`config.mk`:
```
export PLATFORM = ihp-sg13g2
export DESIGN_NAME = ip_packet_rx
export DESIGN_NICKNAME = d
export VERILOG_FILES = /design/src/rtl/ip_packet_pkg.sv /design/src/rtl/ip_packet_rx.sv
export SDC_FILE = /design/constraint.sdc
export NUM_CORES = 1
export LEC_CHECK = 0
export BUFFER_PORTS_ARGS = -buffer_cell sg13g2_buf_2
export CORE_AREA = 18 18 164 167
export DETAILED_ROUTE_END_ITERATION = 16
export DIE_AREA = 0 0 182 185
export PLACE_DENSITY_LB_ADDON = 0.08
export SLEW_MARGIN = 5
export SYNTH_ARGS = -nofsm -noshare
export SYNTH_HDL_FRONTEND = slang
export SYNTH_SLANG_ARGS = --single-unit
```
`constraint.sdc`:
```
create_clock -name aclk -period 1.95 [get_ports aclk]
set_input_delay 0.195 -clock aclk [delete_from_list [all_inputs] [get_ports aclk]]
set_output_delay 0.195 -clock aclk [all_outputs]
set_load 0.02 [all_outputs]
```
`src/rtl/ip_packet_pkg.sv`:
```
// Shared definitions for the accelerator's Ethernet/IPv4 frame format.
// Used by both the receiver and the transmitter.
package ip_packet_pkg;

  localparam int MAC_ADDR_W = 48;
  localparam int IP_ADDR_W  = 32;
  localparam int BYTE_W     = 8;
  localparam int MSG_W      = 10;
  localparam int CNT_W      = 6;

  localparam int ETH_HDR_BYTES   = 14;
  localparam int IP_HDR_BYTES    = 20;
  localparam int USER_DATA_BYTES = 2;
  localparam int FRAME_BYTES     = ETH_HDR_BYTES + IP_HDR_BYTES + USER_DATA_BYTES;

  localparam logic [15:0] ETHERTYPE_IPV4 = 16'h0800;
  localparam logic [7:0]  IPV4_VER_IHL   = 8'h45;

  // Byte offsets within a frame, sized to the byte counter.
  localparam logic [CNT_W-1:0] DST_MAC_OFS   = CNT_W'(0);
  localparam logic [CNT_W-1:0] SRC_MAC_OFS   = CNT_W'(6);
  localparam logic [CNT_W-1:0] ETHERTYPE_OFS = CNT_W'(12);
  localparam logic [CNT_W-1:0] VER_IHL_OFS   = CNT_W'(ETH_HDR_BYTES);
  localparam logic [CNT_W-1:0] SRC_IP_OFS    = CNT_W'(26);
  localparam logic [CNT_W-1:0] DST_IP_OFS    = CNT_W'(30);
  localparam logic [CNT_W-1:0] PAYLOAD_OFS   = CNT_W'(ETH_HDR_BYTES + IP_HDR_BYTES);
  localparam logic [CNT_W-1:0] LAST_BYTE_IDX = CNT_W'(FRAME_BYTES - 1);

  typedef enum logic [2:0] {
    IDLE,
    RECV_ETH_HDR,
    RECV_IP_HDR,
    RECV_USER_DATA,
    HOLD_RESULT,
    DROP
  } rx_state_e;

  // Byte k (0 = most significant) of a big-endian MAC address.
  function automatic logic [BYTE_W-1:0] mac_byte(input logic [MAC_ADDR_W-1:0] mac,
                                                 input logic [2:0] k);
    logic [MAC_ADDR_W-1:0] sh;
    sh = mac << (BYTE_W * k);
    return sh[MAC_ADDR_W-1 -: BYTE_W];
  endfunction

  // Byte k (0 = most significant) of a big-endian IPv4 address.
  function automatic logic [BYTE_W-1:0] ip_byte(input logic [IP_ADDR_W-1:0] ip,
                                                input logic [1:0] k);
    logic [IP_ADDR_W-1:0] sh;
    sh = ip << (BYTE_W * k);
    return sh[IP_ADDR_W-1 -: BYTE_W];
  endfunction

endpackage

```
`src/rtl/ip_packet_rx.sv`:
```
// Receives a fixed 36-byte Ethernet/IPv4 frame addressed to the accelerator
// and presents its source addresses and 10-bit payload until consumed.
module ip_packet_rx
  import ip_packet_pkg::*;
(
  input  logic                  aclk,
  input  logic                  areset,
  input  logic [IP_ADDR_W-1:0]  accelerator_ip_address,
  input  logic [MAC_ADDR_W-1:0] accelerator_mac_address,
  input  logic [BYTE_W-1:0]     mac_data_in,
  input  logic                  mac_data_valid,
  input  logic                  mac_data_first,
  input  logic                  mac_data_last,
  output logic                  mac_data_ready,
  output logic [IP_ADDR_W-1:0]  sender_ip_address,
  output logic [MAC_ADDR_W-1:0] sender_mac_address,
  output logic [MSG_W-1:0]      sender_message,
  output logic                  message_valid,
  input  logic                  message_ready,
  output logic                  rx_error
);

  rx_state_e r_state, w_next_state;
  logic [CNT_W-1:0]      r_cnt, w_next_cnt;
  logic [CNT_W-1:0]      w_idx, w_idx_inc, w_ip_off;
  logic                  w_xfer, w_process, w_err;
  logic                  w_chk, w_mismatch;
  logic [BYTE_W-1:0]     w_exp;
  logic                  r_rx_error;
  logic [MAC_ADDR_W-1:0] r_src_mac;
  logic [IP_ADDR_W-1:0]  r_src_ip;
  logic [MSG_W-1:0]      r_msg;

  assign mac_data_ready = (r_state != HOLD_RESULT);
  assign w_xfer         = mac_data_valid & mac_data_ready;

  // A first-flagged byte always restarts the frame at index 0.
  assign w_idx     = (r_state == IDLE || mac_data_first) ? DST_MAC_OFS : r_cnt;
  assign w_idx_inc = w_idx + CNT_W'(1);
  assign w_ip_off  = w_idx - DST_IP_OFS;

  // Expected value for the bytes that decide whether the frame is ours.
  always_comb begin
    // NOTE: every combinational output gets a default first so no path infers a latch.
    w_chk = 1'b0;
    w_exp = '0;
    if (w_idx < SRC_MAC_OFS) begin
      w_chk = 1'b1;
      w_exp = mac_byte(accelerator_mac_address, w_idx[2:0]);
    end else if (w_idx == ETHERTYPE_OFS) begin
      w_chk = 1'b1;
      w_exp = ETHERTYPE_IPV4[15:8];
    end else if (w_idx == ETHERTYPE_OFS + CNT_W'(1)) begin
      w_chk = 1'b1;
      w_exp = ETHERTYPE_IPV4[7:0];
    end else if (w_idx == VER_IHL_OFS) begin
      w_chk = 1'b1;
      w_exp = IPV4_VER_IHL;
    end else if (w_idx >= DST_IP_OFS && w_idx < PAYLOAD_OFS) begin
      w_chk = 1'b1;
      w_exp = ip_byte(accelerator_ip_address, w_ip_off[1:0]);
    end
  end

  assign w_mismatch = w_chk && (mac_data_in != w_exp);

  always_comb begin
    w_next_state = r_state;
    w_next_cnt   = r_cnt;
    w_process    = 1'b0;
    w_err        = 1'b0;

    case (r_state)
      IDLE: w_process = w_xfer & mac_data_first;
      RECV_ETH_HDR, RECV_IP_HDR, RECV_USER_DATA: begin
        w_process = w_xfer;
        w_err     = w_xfer & mac_data_first;
      end
      DROP: begin
        if (w_xfer && mac_data_last) begin
          w_next_state = IDLE;
          w_next_cnt   = '0;
        end
      end
      HOLD_RESULT: begin
        if (message_ready) begin
          w_next_state = IDLE;
          w_next_cnt   = '0;
        end
      end
      default: begin
        w_next_state = IDLE;
        w_next_cnt   = '0;
      end
    endcase

    if (w_process) begin
      if (mac_data_last && w_idx != LAST_BYTE_IDX) begin
        w_next_state = IDLE;
        w_next_cnt   = '0;
        w_err        = 1'b1;
      end else if (w_idx == LAST_BYTE_IDX) begin
        w_next_cnt = w_idx;
        if (mac_data_last) begin
          w_next_state = HOLD_RESULT;
        end else begin
          w_next_state = DROP;
          w_err        = 1'b1;
        end
      end else if (w_mismatch) begin
        w_next_state = DROP;
        w_next_cnt   = '0;
      end else begin
        w_next_cnt = w_idx_inc;
        if (w_idx_inc < VER_IHL_OFS) begin
          w_next_state = RECV_ETH_HDR;
        end else if (w_idx_inc < PAYLOAD_OFS) begin
          w_next_state = RECV_IP_HDR;
        end else begin
          w_next_state = RECV_USER_DATA;
        end
      end
    end
  end

  always_ff @(posedge aclk or posedge areset) begin
    if (areset) begin
      r_state    <= IDLE;
      r_cnt      <= '0;
      r_rx_error <= 1'b0;
      r_src_mac  <= '0;
      r_src_ip   <= '0;
      r_msg      <= '0;
    end else begin
      // NOTE: state registers use non-blocking assignment so all update from pre-edge values.
      r_state    <= w_next_state;
      r_cnt      <= w_next_cnt;
      r_rx_error <= w_err;
      // Source fields shift in byte by byte; a full frame rewrites every byte.
      if (w_process) begin
        if (w_idx >= SRC_MAC_OFS && w_idx < ETHERTYPE_OFS) begin
          r_src_mac <= {r_src_mac[MAC_ADDR_W-BYTE_W-1:0], mac_data_in};
        end
        if (w_idx >= SRC_IP_OFS && w_idx < DST_IP_OFS) begin
          r_src_ip <= {r_src_ip[IP_ADDR_W-BYTE_W-1:0], mac_data_in};
        end
        if (w_idx == PAYLOAD_OFS) begin
          r_msg[MSG_W-1:BYTE_W] <= mac_data_in[MSG_W-BYTE_W-1:0];
        end
        if (w_idx == LAST_BYTE_IDX) begin
          r_msg[BYTE_W-1:0] <= mac_data_in;
        end
      end
    end
  end

  assign message_valid      = (r_state == HOLD_RESULT);
  assign rx_error           = r_rx_error;
  assign sender_mac_address = r_src_mac;
  assign sender_ip_address  = r_src_ip;
  assign sender_message     = r_msg;

endmodule
```
; Word-level counts from Yosys, hierarchy flattened
; Cells that the tools add are included.
[totals]
in_bits = 94
output_inout_bits = 93
reg_bits = 100
word_cells = 87
[classes]
addsub = 2
n_lt_le_gt_ge = 9
bitwise = 2
eq_ne = 16
n_mux = 34
shift = 2
n_reduce_logical = 15
[op_table]
columns = cell, count
row1 = << shifter 48 x 6 -> 48 bit, 1
row2 = 2-to-1 mux 6 bit, 7
row3 = 2-to-1 mux 8 bit, 5
row4 = << shifter 32 x 5 -> 32 bit, 1
row5 = equality test 6 x 4 -> 1 bit (second input constant), 3
row6 = 2-to-1 mux 3 bit, 6
row7 = case mux 6 bit (3 select lines), 1
row8 = equality test 6 bit (second input constant), 2
row9 = >= comparator 6 x 5 -> 1 bit (second input constant), 2
row10 = < comparator 6 x 4 -> 1 bit (second input constant), 2
row11 = < comparator 6 bit (second input constant), 2
row12 = 2-to-1 mux 1 bit, 12
row13 = case mux 3 bit (3 select lines), 1
row14 = != test 8 bit, 1
row15 = AND reduction 2 bit, 4
row16 = adder 6 x 1 -> 6 bit (second input constant), 1
row17 = equality test 3 x 2 -> 1 bit (second input constant), 2
row18 = equality test 3 bit (second input constant), 2
row19 = >= comparator 6 x 3 -> 1 bit (second input constant), 1
row20 = logical AND 1 bit, 6
row21 = < comparator 6 x 3 -> 1 bit (second input constant), 1
row22 = < comparator 6 x 5 -> 1 bit (second input constant), 1
row23 = != test 3 bit (second input constant), 2
row24 = != test 6 bit (second input constant), 1
row25 = 12 further kinds, 13

; Longest topological paths before layout
; Gate-level depths: netlist of run 1.
[logic_depth]
ltp_word = 16
mapped_depth = 14

; Worst setup path before layout of run 1
; OpenSTA, ideal clock, no wires.
[synth_timing]
path_kind = flip-flop to flip-flop
start = reg r_cnt[3]
end = reg r_cnt[4]
path_buffers = 4
stages_incl_launch_ff = 15
synth_period_minus_slack_ps = 1710
arrival_ps = 1583
path_slack_ps = 240
setup_ps = 127
path_cell_list = dfrbpq_1 -> buf_16 -> and2_2 -> buf_8 -> nand4_1 -> a21o_1 -> a21oi_1 -> a221oi_1 -> xnor2_1 -> nor4_2 -> a21o_2 -> buf_8 -> buf_16 -> nand3_1 -> a22oi_1
[synth_between]
elab_chain_len = 14
elab_cells_between_ends = 28
[synth_lines]
columns = item, line
row1 = "start, declared", ip_packet_rx.sv:24  ; logic [CNT_W-1:0] r_cnt, w_next_cnt;
row2 = "start signal, assigned", ip_packet_rx.sv:137  ; r_cnt <= w_next_cnt;
row3 = 2-to-1 mux 6 bit (*), ip_packet_rx.sv:38  ; assign w_idx = (r_state == IDLE || mac_data_first) ? DST_MAC_OFS : r_cnt;
row4 = >= comparator 6 x 5 -> 1 bit or < comparator 6 bit (tied branches), ip_packet_rx.sv:59  ; end else if (w_idx >= DST_IP_OFS && w_idx < PAYLOAD_OFS) begin
row5 = logical AND 1 bit, ip_packet_rx.sv:59
row6 = 2-to-1 mux 8 bit, ip_packet_rx.sv:59
row7 = 2-to-1 mux 8 bit, ip_packet_rx.sv:56  ; end else if (w_idx == VER_IHL_OFS) begin
row8 = 2-to-1 mux 8 bit, ip_packet_rx.sv:53  ; end else if (w_idx == ETHERTYPE_OFS + CNT_W'(1)) begin
row9 = 2-to-1 mux 8 bit, ip_packet_rx.sv:50  ; end else if (w_idx == ETHERTYPE_OFS) begin
row10 = 2-to-1 mux 8 bit, ip_packet_rx.sv:47  ; if (w_idx < SRC_MAC_OFS) begin
row11 = != test 8 bit, ip_packet_rx.sv:65  ; assign w_mismatch = w_chk && (mac_data_in != w_exp);
row12 = logical AND 1 bit, ip_packet_rx.sv:65
row13 = 2-to-1 mux 6 bit, ip_packet_rx.sv:110  ; end else if (w_mismatch) begin
row14 = 2-to-1 mux 6 bit, ip_packet_rx.sv:102  ; end else if (w_idx == LAST_BYTE_IDX) begin
row15 = 2-to-1 mux 6 bit (*), ip_packet_rx.sv:98  ; if (mac_data_last && w_idx != LAST_BYTE_IDX) begin
row16 = 2-to-1 mux 6 bit (*), ip_packet_rx.sv:97  ; if (w_process) begin
; Every way passes the cells marked *; elsewhere a longest branch is shown, timed or not.
; A chain may end at the register's enable or synchronous reset.

; Worst setup path in the final report of run 1
[layout_timing]
start = reg r_cnt[0]
end = reg r_cnt[5]
[layout_between]
elab_chain_len = 14
elab_cells_between_ends = 31
[layout_lines]
columns = item, line
row1 = 2-to-1 mux 6 bit (*), ip_packet_rx.sv:38
row2 = subtractor 2 bit (tied with other cells), ip_packet_rx.sv:40  ; assign w_ip_off = w_idx - DST_IP_OFS;
row3 = << shifter 32 x 5 -> 32 bit or logical AND 1 bit (tied branches), "ip_packet_pkg.sv:50, ip_packet_rx.sv:59"
row4 = 2-to-1 mux 8 bit, ip_packet_rx.sv:59
row5 = 2-to-1 mux 8 bit, ip_packet_rx.sv:56
row6 = 2-to-1 mux 8 bit, ip_packet_rx.sv:53
row7 = 2-to-1 mux 8 bit, ip_packet_rx.sv:50
row8 = 2-to-1 mux 8 bit, ip_packet_rx.sv:47
row9 = != test 8 bit, ip_packet_rx.sv:65
row10 = logical AND 1 bit, ip_packet_rx.sv:65
row11 = 2-to-1 mux 6 bit, ip_packet_rx.sv:110
row12 = 2-to-1 mux 6 bit, ip_packet_rx.sv:102
row13 = 2-to-1 mux 6 bit (*), ip_packet_rx.sv:98
row14 = 2-to-1 mux 6 bit (*), ip_packet_rx.sv:97
; Marks and branches as above.

==> results of run 1 <==
flip-flops by register name (all words and copies together), names as in the netlist:
register / cells
r_state: 3
sender_message: 10
rx_error: 1
sender_ip_address: 32
r_cnt: 6
sender_mac_address: 48
cell families after synthesis:
| logic type | share of synthesized area |
|---|---|
| buf+inv | 0.0558 |
| flops | 0.518 |
| xor+xnor | 0.0154 |
| compound gates | 0.0669 |
| simple gates | 0.118 |
| mux | 0.225 |
placed cells by master, fill, tap and decap left out, types with 12 or more instances in the layout:
master | Yosys | routed
nand4_1 | 12 | 12
o21ai_1 | 19 | 19
a21oi_1 | 14 | 14
buf_16 | 2 | 17
buf_1 | 11 | 64
mux2_1 | 107 | 107
dfrbpq_1 | 100 | 98
nand3_1 | 18 | 18
nand2_1 | 24 | 23
inv_1 | 10 | 21
buf_2 | 10 | 198
layout make-up:
type,instances,share of cell area
clock inverter,12,0.00533
timing repair buffer,268,0.198
sequential,100,0.400
inverter,11,0.00548
clock buffer,17,0.0612
multi-input combinational,298,0.330
stage by stage:
step | cell area, µm² | setup TNS (ps) | worst slack, ps | instances | hold slack, ps
finish | 12300 | 0 | 112 | 706 | 142
global route | 12300 | -253 | -61.8 | 706 | 116
CTS | 12200 | 0 | 21.6 | 703 | 122
detailed placement | 11300 | 0 | 39.0 | 674 | 309
global placement | 11300 | 0 | 41.1 | 674 | 308
floorplan | 9460 | 0 | 240 | 444 | 305
per-layer routing:
metal   up-vias  wire length, µm  GRT usage
Metal1     2203                -          -
Metal2     2008            10900      0.208
Metal4        2              463          0
Metal5        -                6          0
Metal3       67            11300      0.158
worst max path at each step:
stage | startpoint | endpoint
global route | r_cnt[0]$_DFFE_PP0P_ | r_state[1]$_DFFE_PP0P_
finish | r_cnt[0]$_DFFE_PP0P_ | r_cnt[5]$_DFFE_PP0P_
detailed placement | r_cnt[0]$_DFFE_PP0P_ | r_state[1]$_DFFE_PP0P_
CTS | r_cnt[0]$_DFFE_PP0P_ | r_state[1]$_DFFE_PP0P_
floorplan | r_cnt[3]$_DFFE_PP0P_ | r_cnt[4]$_DFFE_PP0P_
global placement | r_cnt[0]$_DFFE_PP0P_ | r_cnt[2]$_DFFE_PP0P_
power groups by stage:
stage	logic [mW]	registers, mW	clock network (mW)
after floorplan	0.823	3.25	0
after global placement	1.33	3.20	0
after detailed placement	1.33	3.20	0
after CTS	1.34	3.18	1.89
after global routing	1.49	3.20	1.97
final	1.38	3.18	1.86
timing repair:
| item | 4_1_cts | 5_1_grt |
|---|---|---|
| hold buffers | 0 | 0 |
| hold endpoints to repair | 0 | 0 |
| endpoints found under the setup margin | 0 | 9 |
| setup buffers | 0 | 3 |
| gates resized for setup | 0 | 11 |
worst max-delay path, cell delays in order, from the launching register on:
cell,delay [ps]
dfrbpq_2,210
buf_8,90
buf_16,70
mux2_1,150
a22oi_1,100
inv_1,60
a221oi_1,150
nand3_1,120
xor2_1,120
nor4_2,150
a21o_2,190
buf_1,90
nand4_1,110
a22oi_1,90
==> flow_metrics.env, run 1 <==
export IMPL_status="finished, violations left"
export IMPL_violations="max-fanout violations"
export IMPL_die_w_um=182
export IMPL_max_freq_mhz=544
export IMPL_setup_viol=0
export IMPL_tightestPinTransition_ps=351
export IMPL_synthFlopType="dfrbpq_1"
export IMPL_drc=0
export IMPL_power_switching_mw=1.43
export IMPL_power_frac_comb=0.216
export IMPL_vdd_ir_drop_worst_mv=5.96
export IMPL_min_to="sender_mac_address[4]$_DFFE_PP0P_"
export IMPL_cts_inserted_buffers=17
export IMPL_ys_top_cells_by_area="dfrbpq_1 52%, mux2_1 21%, mux4_1 2.0%"
export IMPL_p_int_mw=4.98
export IMPL_syn_nets=538
export IMPL_critical_path_max_fanout=8
export IMPL_dp_hpwl_um=18600
export IMPL_seq_area_um2=4900
export IMPL_grt_usage=0.0899
export IMPL_clk_latency_ps=300
export IMPL_synth_cells=444
export IMPL_avgRoutedWirePerCell_um=32.2
export IMPL_synth_top_area_frac=0.518
export IMPL_cts_num_sinks=100
export IMPL_multi_input_area_um2=4040
export IMPL_rr_startpoint="r_cnt[0]$_DFFE_PP0P_"
export IMPL_p_leak_nw=663
export IMPL_yosysMostFrequentCell="mux2_1"
export IMPL_hold_class="in -> reg"
export IMPL_ios=187
export IMPL_synth_area_per_cell_um2=21.3
export IMPL_finalHoldViolCount=0
export IMPL_grt_overflow_total=0
export IMPL_gp_congestion=0.622
export IMPL_drv_cap=0
export IMPL_synth_cell_types=39
export IMPL_yosysTopAreaCell="dfrbpq_1"
export IMPL_start_util=0.441
export IMPL_cp_required_ps=2110
export IMPL_coreArea_um2=21400
export IMPL_cts_tree="done"
export IMPL_vias=4280
export IMPL_end_kind="flip-flop"
export IMPL_postRouteAntennaNets=0
export IMPL_clock_skew_ps=6.44
export IMPL_grt_pass1_vias=4701
export IMPL_period_minus_slack_ps=1840
export IMPL_slew_headroom=0.860
export IMPL_hold_path_depth=2
export IMPL_netSwitchingFraction=0.223
export IMPL_finish_utilization=0.571
export IMPL_cts_root_buf="buf_8"
export IMPL_power_frac_clock=0.289
export IMPL_drive_gt1_frac=0.343
export IMPL_period_share=0.942
export IMPL_power_frac_seq=0.495
export IMPL_drtIter0Drc=217
export IMPL_rsz0062_at_grt="yes"
export IMPL_clockBufferDepth=2
export IMPL_r2r_end="r_cnt[5]$_DFFE_PP0P_"
export IMPL_drv_fanout=1
export IMPL_fillers=1153
export IMPL_drv_slew=0
export IMPL_antennaDiodeCount=0
export IMPL_clk_pin_slew_worst_paths_ps=30
export IMPL_synth_seq_cells=100
export IMPL_drt_wl_total_um=22700
export IMPL_path_class="reg -> reg"
export IMPL_worst_r2r_cell_count=13
export IMPL_antenna_found_initial=0
export IMPL_die_h_um=185
export IMPL_grt_max_degree=17
export IMPL_io_buffers=186
export IMPL_ys_seq_area_frac=0.518
export IMPL_syn_cell_area_um2=9450
export IMPL_drtPass1Iterations=4
export IMPL_cp_start_kind="flip-flop"
export IMPL_cts_htree_levels=4
export IMPL_die_area_um2=33700
export IMPL_grt_pass1_wl_um=33500
export IMPL_nets=790
export IMPL_ys_warn_count=1
export IMPL_power_density_nw_per_um2=524
export IMPL_std_cell_rows=39
export IMPL_worstHoldStart="mac_data_in[4]"
export IMPL_syn_to_final_growth_pct=29.6
export IMPL_taps=0
export IMPL_viasPerCell=6.06
export IMPL_worst_ep_arrival_time_ps=2000
export IMPL_power_mw=6.42
export IMPL_r2r_slack_ps=110
export IMPL_synthTopCellsByCount="107 x mux2_1, 100 x dfrbpq_1, 24 x nand2_1"
Power figures use the tool's default switching activity.
==> run 2, diff against run 1 <==
- ABC_AREA: not set -> 1
- CORE_AREA: 18 18 164 167 -> 18 18 165 168
- DIE_AREA: 0 0 182 185 -> 0 0 183 186
==> flow_metrics.env, run 2 <==
export IMPL_status="finished, violations left"
export IMPL_violations="max-fanout violations"
export IMPL_avgRoutedWirePerCell_um=24.9
export IMPL_ys_warn_count=1
export IMPL_viasPerCell=5.45
export IMPL_drtIter0Drc=196
export IMPL_drc=0
export IMPL_grt_pass1_wl_um=34400
export IMPL_std_cell_rows=39
export IMPL_p_leak_nw=633
export IMPL_grt_max_degree=17
export IMPL_syn_cell_area_um2=9500
export IMPL_power_density_nw_per_um2=432
export IMPL_postRouteAntennaNets=0
export IMPL_multi_input_area_um2=3980
export IMPL_fillers=1222
export IMPL_synth_seq_cells=100
export IMPL_cts_htree_levels=4
export IMPL_fin_tns_setup_ps=0
export IMPL_syn_to_final_growth_pct=33.4
export IMPL_cts_num_sinks=100
export IMPL_max_freq_mhz=557
export IMPL_yosysMostFrequentCell="nand2_1"
export IMPL_ios=187
export IMPL_coreArea_um2=21600
export IMPL_fin_cells=923
export IMPL_cp_start_kind="flip-flop"
export IMPL_synthTopCellsByCount="159 x nand2_1, 100 x dfrbpq_1, 62 x o21ai_1"
export IMPL_slew_headroom=0.889
export IMPL_ys_seq_area_frac=0.516
export IMPL_metal3_length_um=10500
export IMPL_grt_pass1_vias=5172
export IMPL_ys_top_cells_by_area="dfrbpq_1 52%, nand2_1 12%, o21ai_1 5.9%"
export IMPL_drive_gt1_frac=0.310
export IMPL_hold_path_depth=3
export IMPL_rsz0062_at_grt="yes"
export IMPL_synth_cell_types=26
export IMPL_worst_ep_arrival_time_ps=1980
export IMPL_end_kind="flip-flop"
export IMPL_cts_root_buf="buf_8"
export IMPL_drv_slew=0
export IMPL_rr_startpoint="r_state[0]$_DFFE_PP0P_"
export IMPL_cts_hold_buf=0
export IMPL_drv_fanout=1
export IMPL_tightestPinTransition_ps=279
export IMPL_hold_class="in -> reg"
export IMPL_antenna_found_initial=0
export IMPL_clock_skew_ps=15.0
export IMPL_power_mw=5.48
export IMPL_syn_nets=734
export IMPL_finalHoldViolCount=0
export IMPL_taps=0
export IMPL_seq_area_um2=4900
export IMPL_drtPass1Iterations=6
export IMPL_finish_utilization=0.587
export IMPL_place_inst=872
export IMPL_path_class="reg -> reg"
export IMPL_grt_overflow_total=0
export IMPL_crit_start="r_state[0]$_DFFE_PP0P_"
export IMPL_largest_reg_flops=48
export IMPL_synthFlopType="dfrbpq_1"
export IMPL_worst_r2r_cell_count=19
export IMPL_layout_common_cells="197 x buf_2, 150 x nand2_1, 97 x dfrbpq_1"
export IMPL_wl_metal4_um=443
export IMPL_io_buffers=186
export IMPL_period_share=0.921
export IMPL_metal2_length_um=12000
export IMPL_die_h_um=186
export IMPL_nets=1007
export IMPL_yosysTopAreaCell="dfrbpq_1"
export IMPL_synth_top_area_frac=0.516
export IMPL_antennaDiodeCount=0
export IMPL_hold_ws_ps=107
export IMPL_clk_latency_ps=300
export IMPL_drt_wl_total_um=23000
export IMPL_cp_required_ps=2130
export IMPL_period_minus_slack_ps=1800
export IMPL_clk_pin_slew_worst_paths_ps=30
export IMPL_grt_usage=0.0894
export IMPL_clockBufferDepth=2
export IMPL_worstHoldStart="mac_data_valid"
export IMPL_synth_cells=640
export IMPL_vias=5031
export IMPL_critical_path_max_fanout=8
export IMPL_cts_tree="done"
export IMPL_vdd_ir_drop_worst_mv=7.99
export IMPL_setup_viol=0
export IMPL_drv_cap=0
export IMPL_dp_hpwl_um=18800
export IMPL_die_w_um=183
export IMPL_start_util=0.440
export IMPL_synth_area_per_cell_um2=14.8
export IMPL_die_area_um2=34000
export IMPL_layout_commonest_cell="buf_2"
export IMPL_gp_congestion=0.599
export IMPL_cts_inserted_buffers=17
run 2: area by class of cell:
| class | instances | area share |
|---|---|---|
| Inverter | 65 | 0.0296 |
| Multi-Input combinational cell | 441 | 0.314 |
| Timing Repair Buffer | 288 | 0.206 |
| Clock buffer | 17 | 0.0591 |
| Clock inverter | 12 | 0.00515 |
| Sequential cell | 100 | 0.387 |
run 2: through the flow:
stage / setup slack (ps) / cell area [µm²]
3_5_place_dp: 86.3 / 11600
4_1_cts: 77.5 / 12400
6_report: 154 / 12700
3_3_place_gp: 127 / 11600
5_1_grt: -23.7 / 12700
2_1_floorplan: 393 / 9500
run 2: worst paths after layout:
| check | to | slack [ps] |
|---|---|---|
| max | r_cnt[0]$_DFFE_PP0P_ | 150 |
| min | rx_error$_DFF_PP0_ | 110 |
| max reg2reg | r_cnt[0]$_DFFE_PP0P_ | 150 |
| min reg2reg | sender_mac_address[46]$_DFFE_PP0P_ | 290 |
| max in group asynchronous | sender_ip_address[0]$_DFFE_PP0P_ | 1180 |
| min in group asynchronous | sender_mac_address[41]$_DFFE_PP0P_ | 170 |
run 2: cell families after synthesis:
kind of cell / after synthesis / share of synthesized area
compound gates: 110 / 0.107
flops: 100 / 0.516
simple gates: 309 / 0.263
buf+inv: 99 / 0.0745
xor+xnor: 4 / 0.00611
mux: 18 / 0.0344
run 2: report_power, final:
group,switching [mW],internal [mW],total [mW]
Combinational,0.366,0.247,0.613
Sequential,0.0665,2.95,3.02
Clock,0.603,1.25,1.85
run 2: layer usage:
layer	GRT usage	part of all wire
Metal2	0.220	0.52
Metal3	0.147	0.46
Metal4	0	0.019
Metal5	0	0
run 2: timing repair:
item                                    CTS  global route
endpoints found under the setup margin    0             9
setup buffers                             0            23
hold endpoints to repair                  0             0
gates resized for setup                   0            33
run 2: critical path, cell delays in order (launching register included):
cell	delay (ps)
dfrbpq_2	190
nor2_2	100
nand2_2	100
nand3_1	110
buf_4	140
buf_8	90
buf_1	70
nand3_1	90
nand2_1	50
nand2_1	70
nand2_2	40
a21oi_1	70
nor2_2	80
nand2_2	50
nor2_2	60
nand2_2	70
nand2_2	80
buf_2	100
nand3_1	70
nand3_1	40
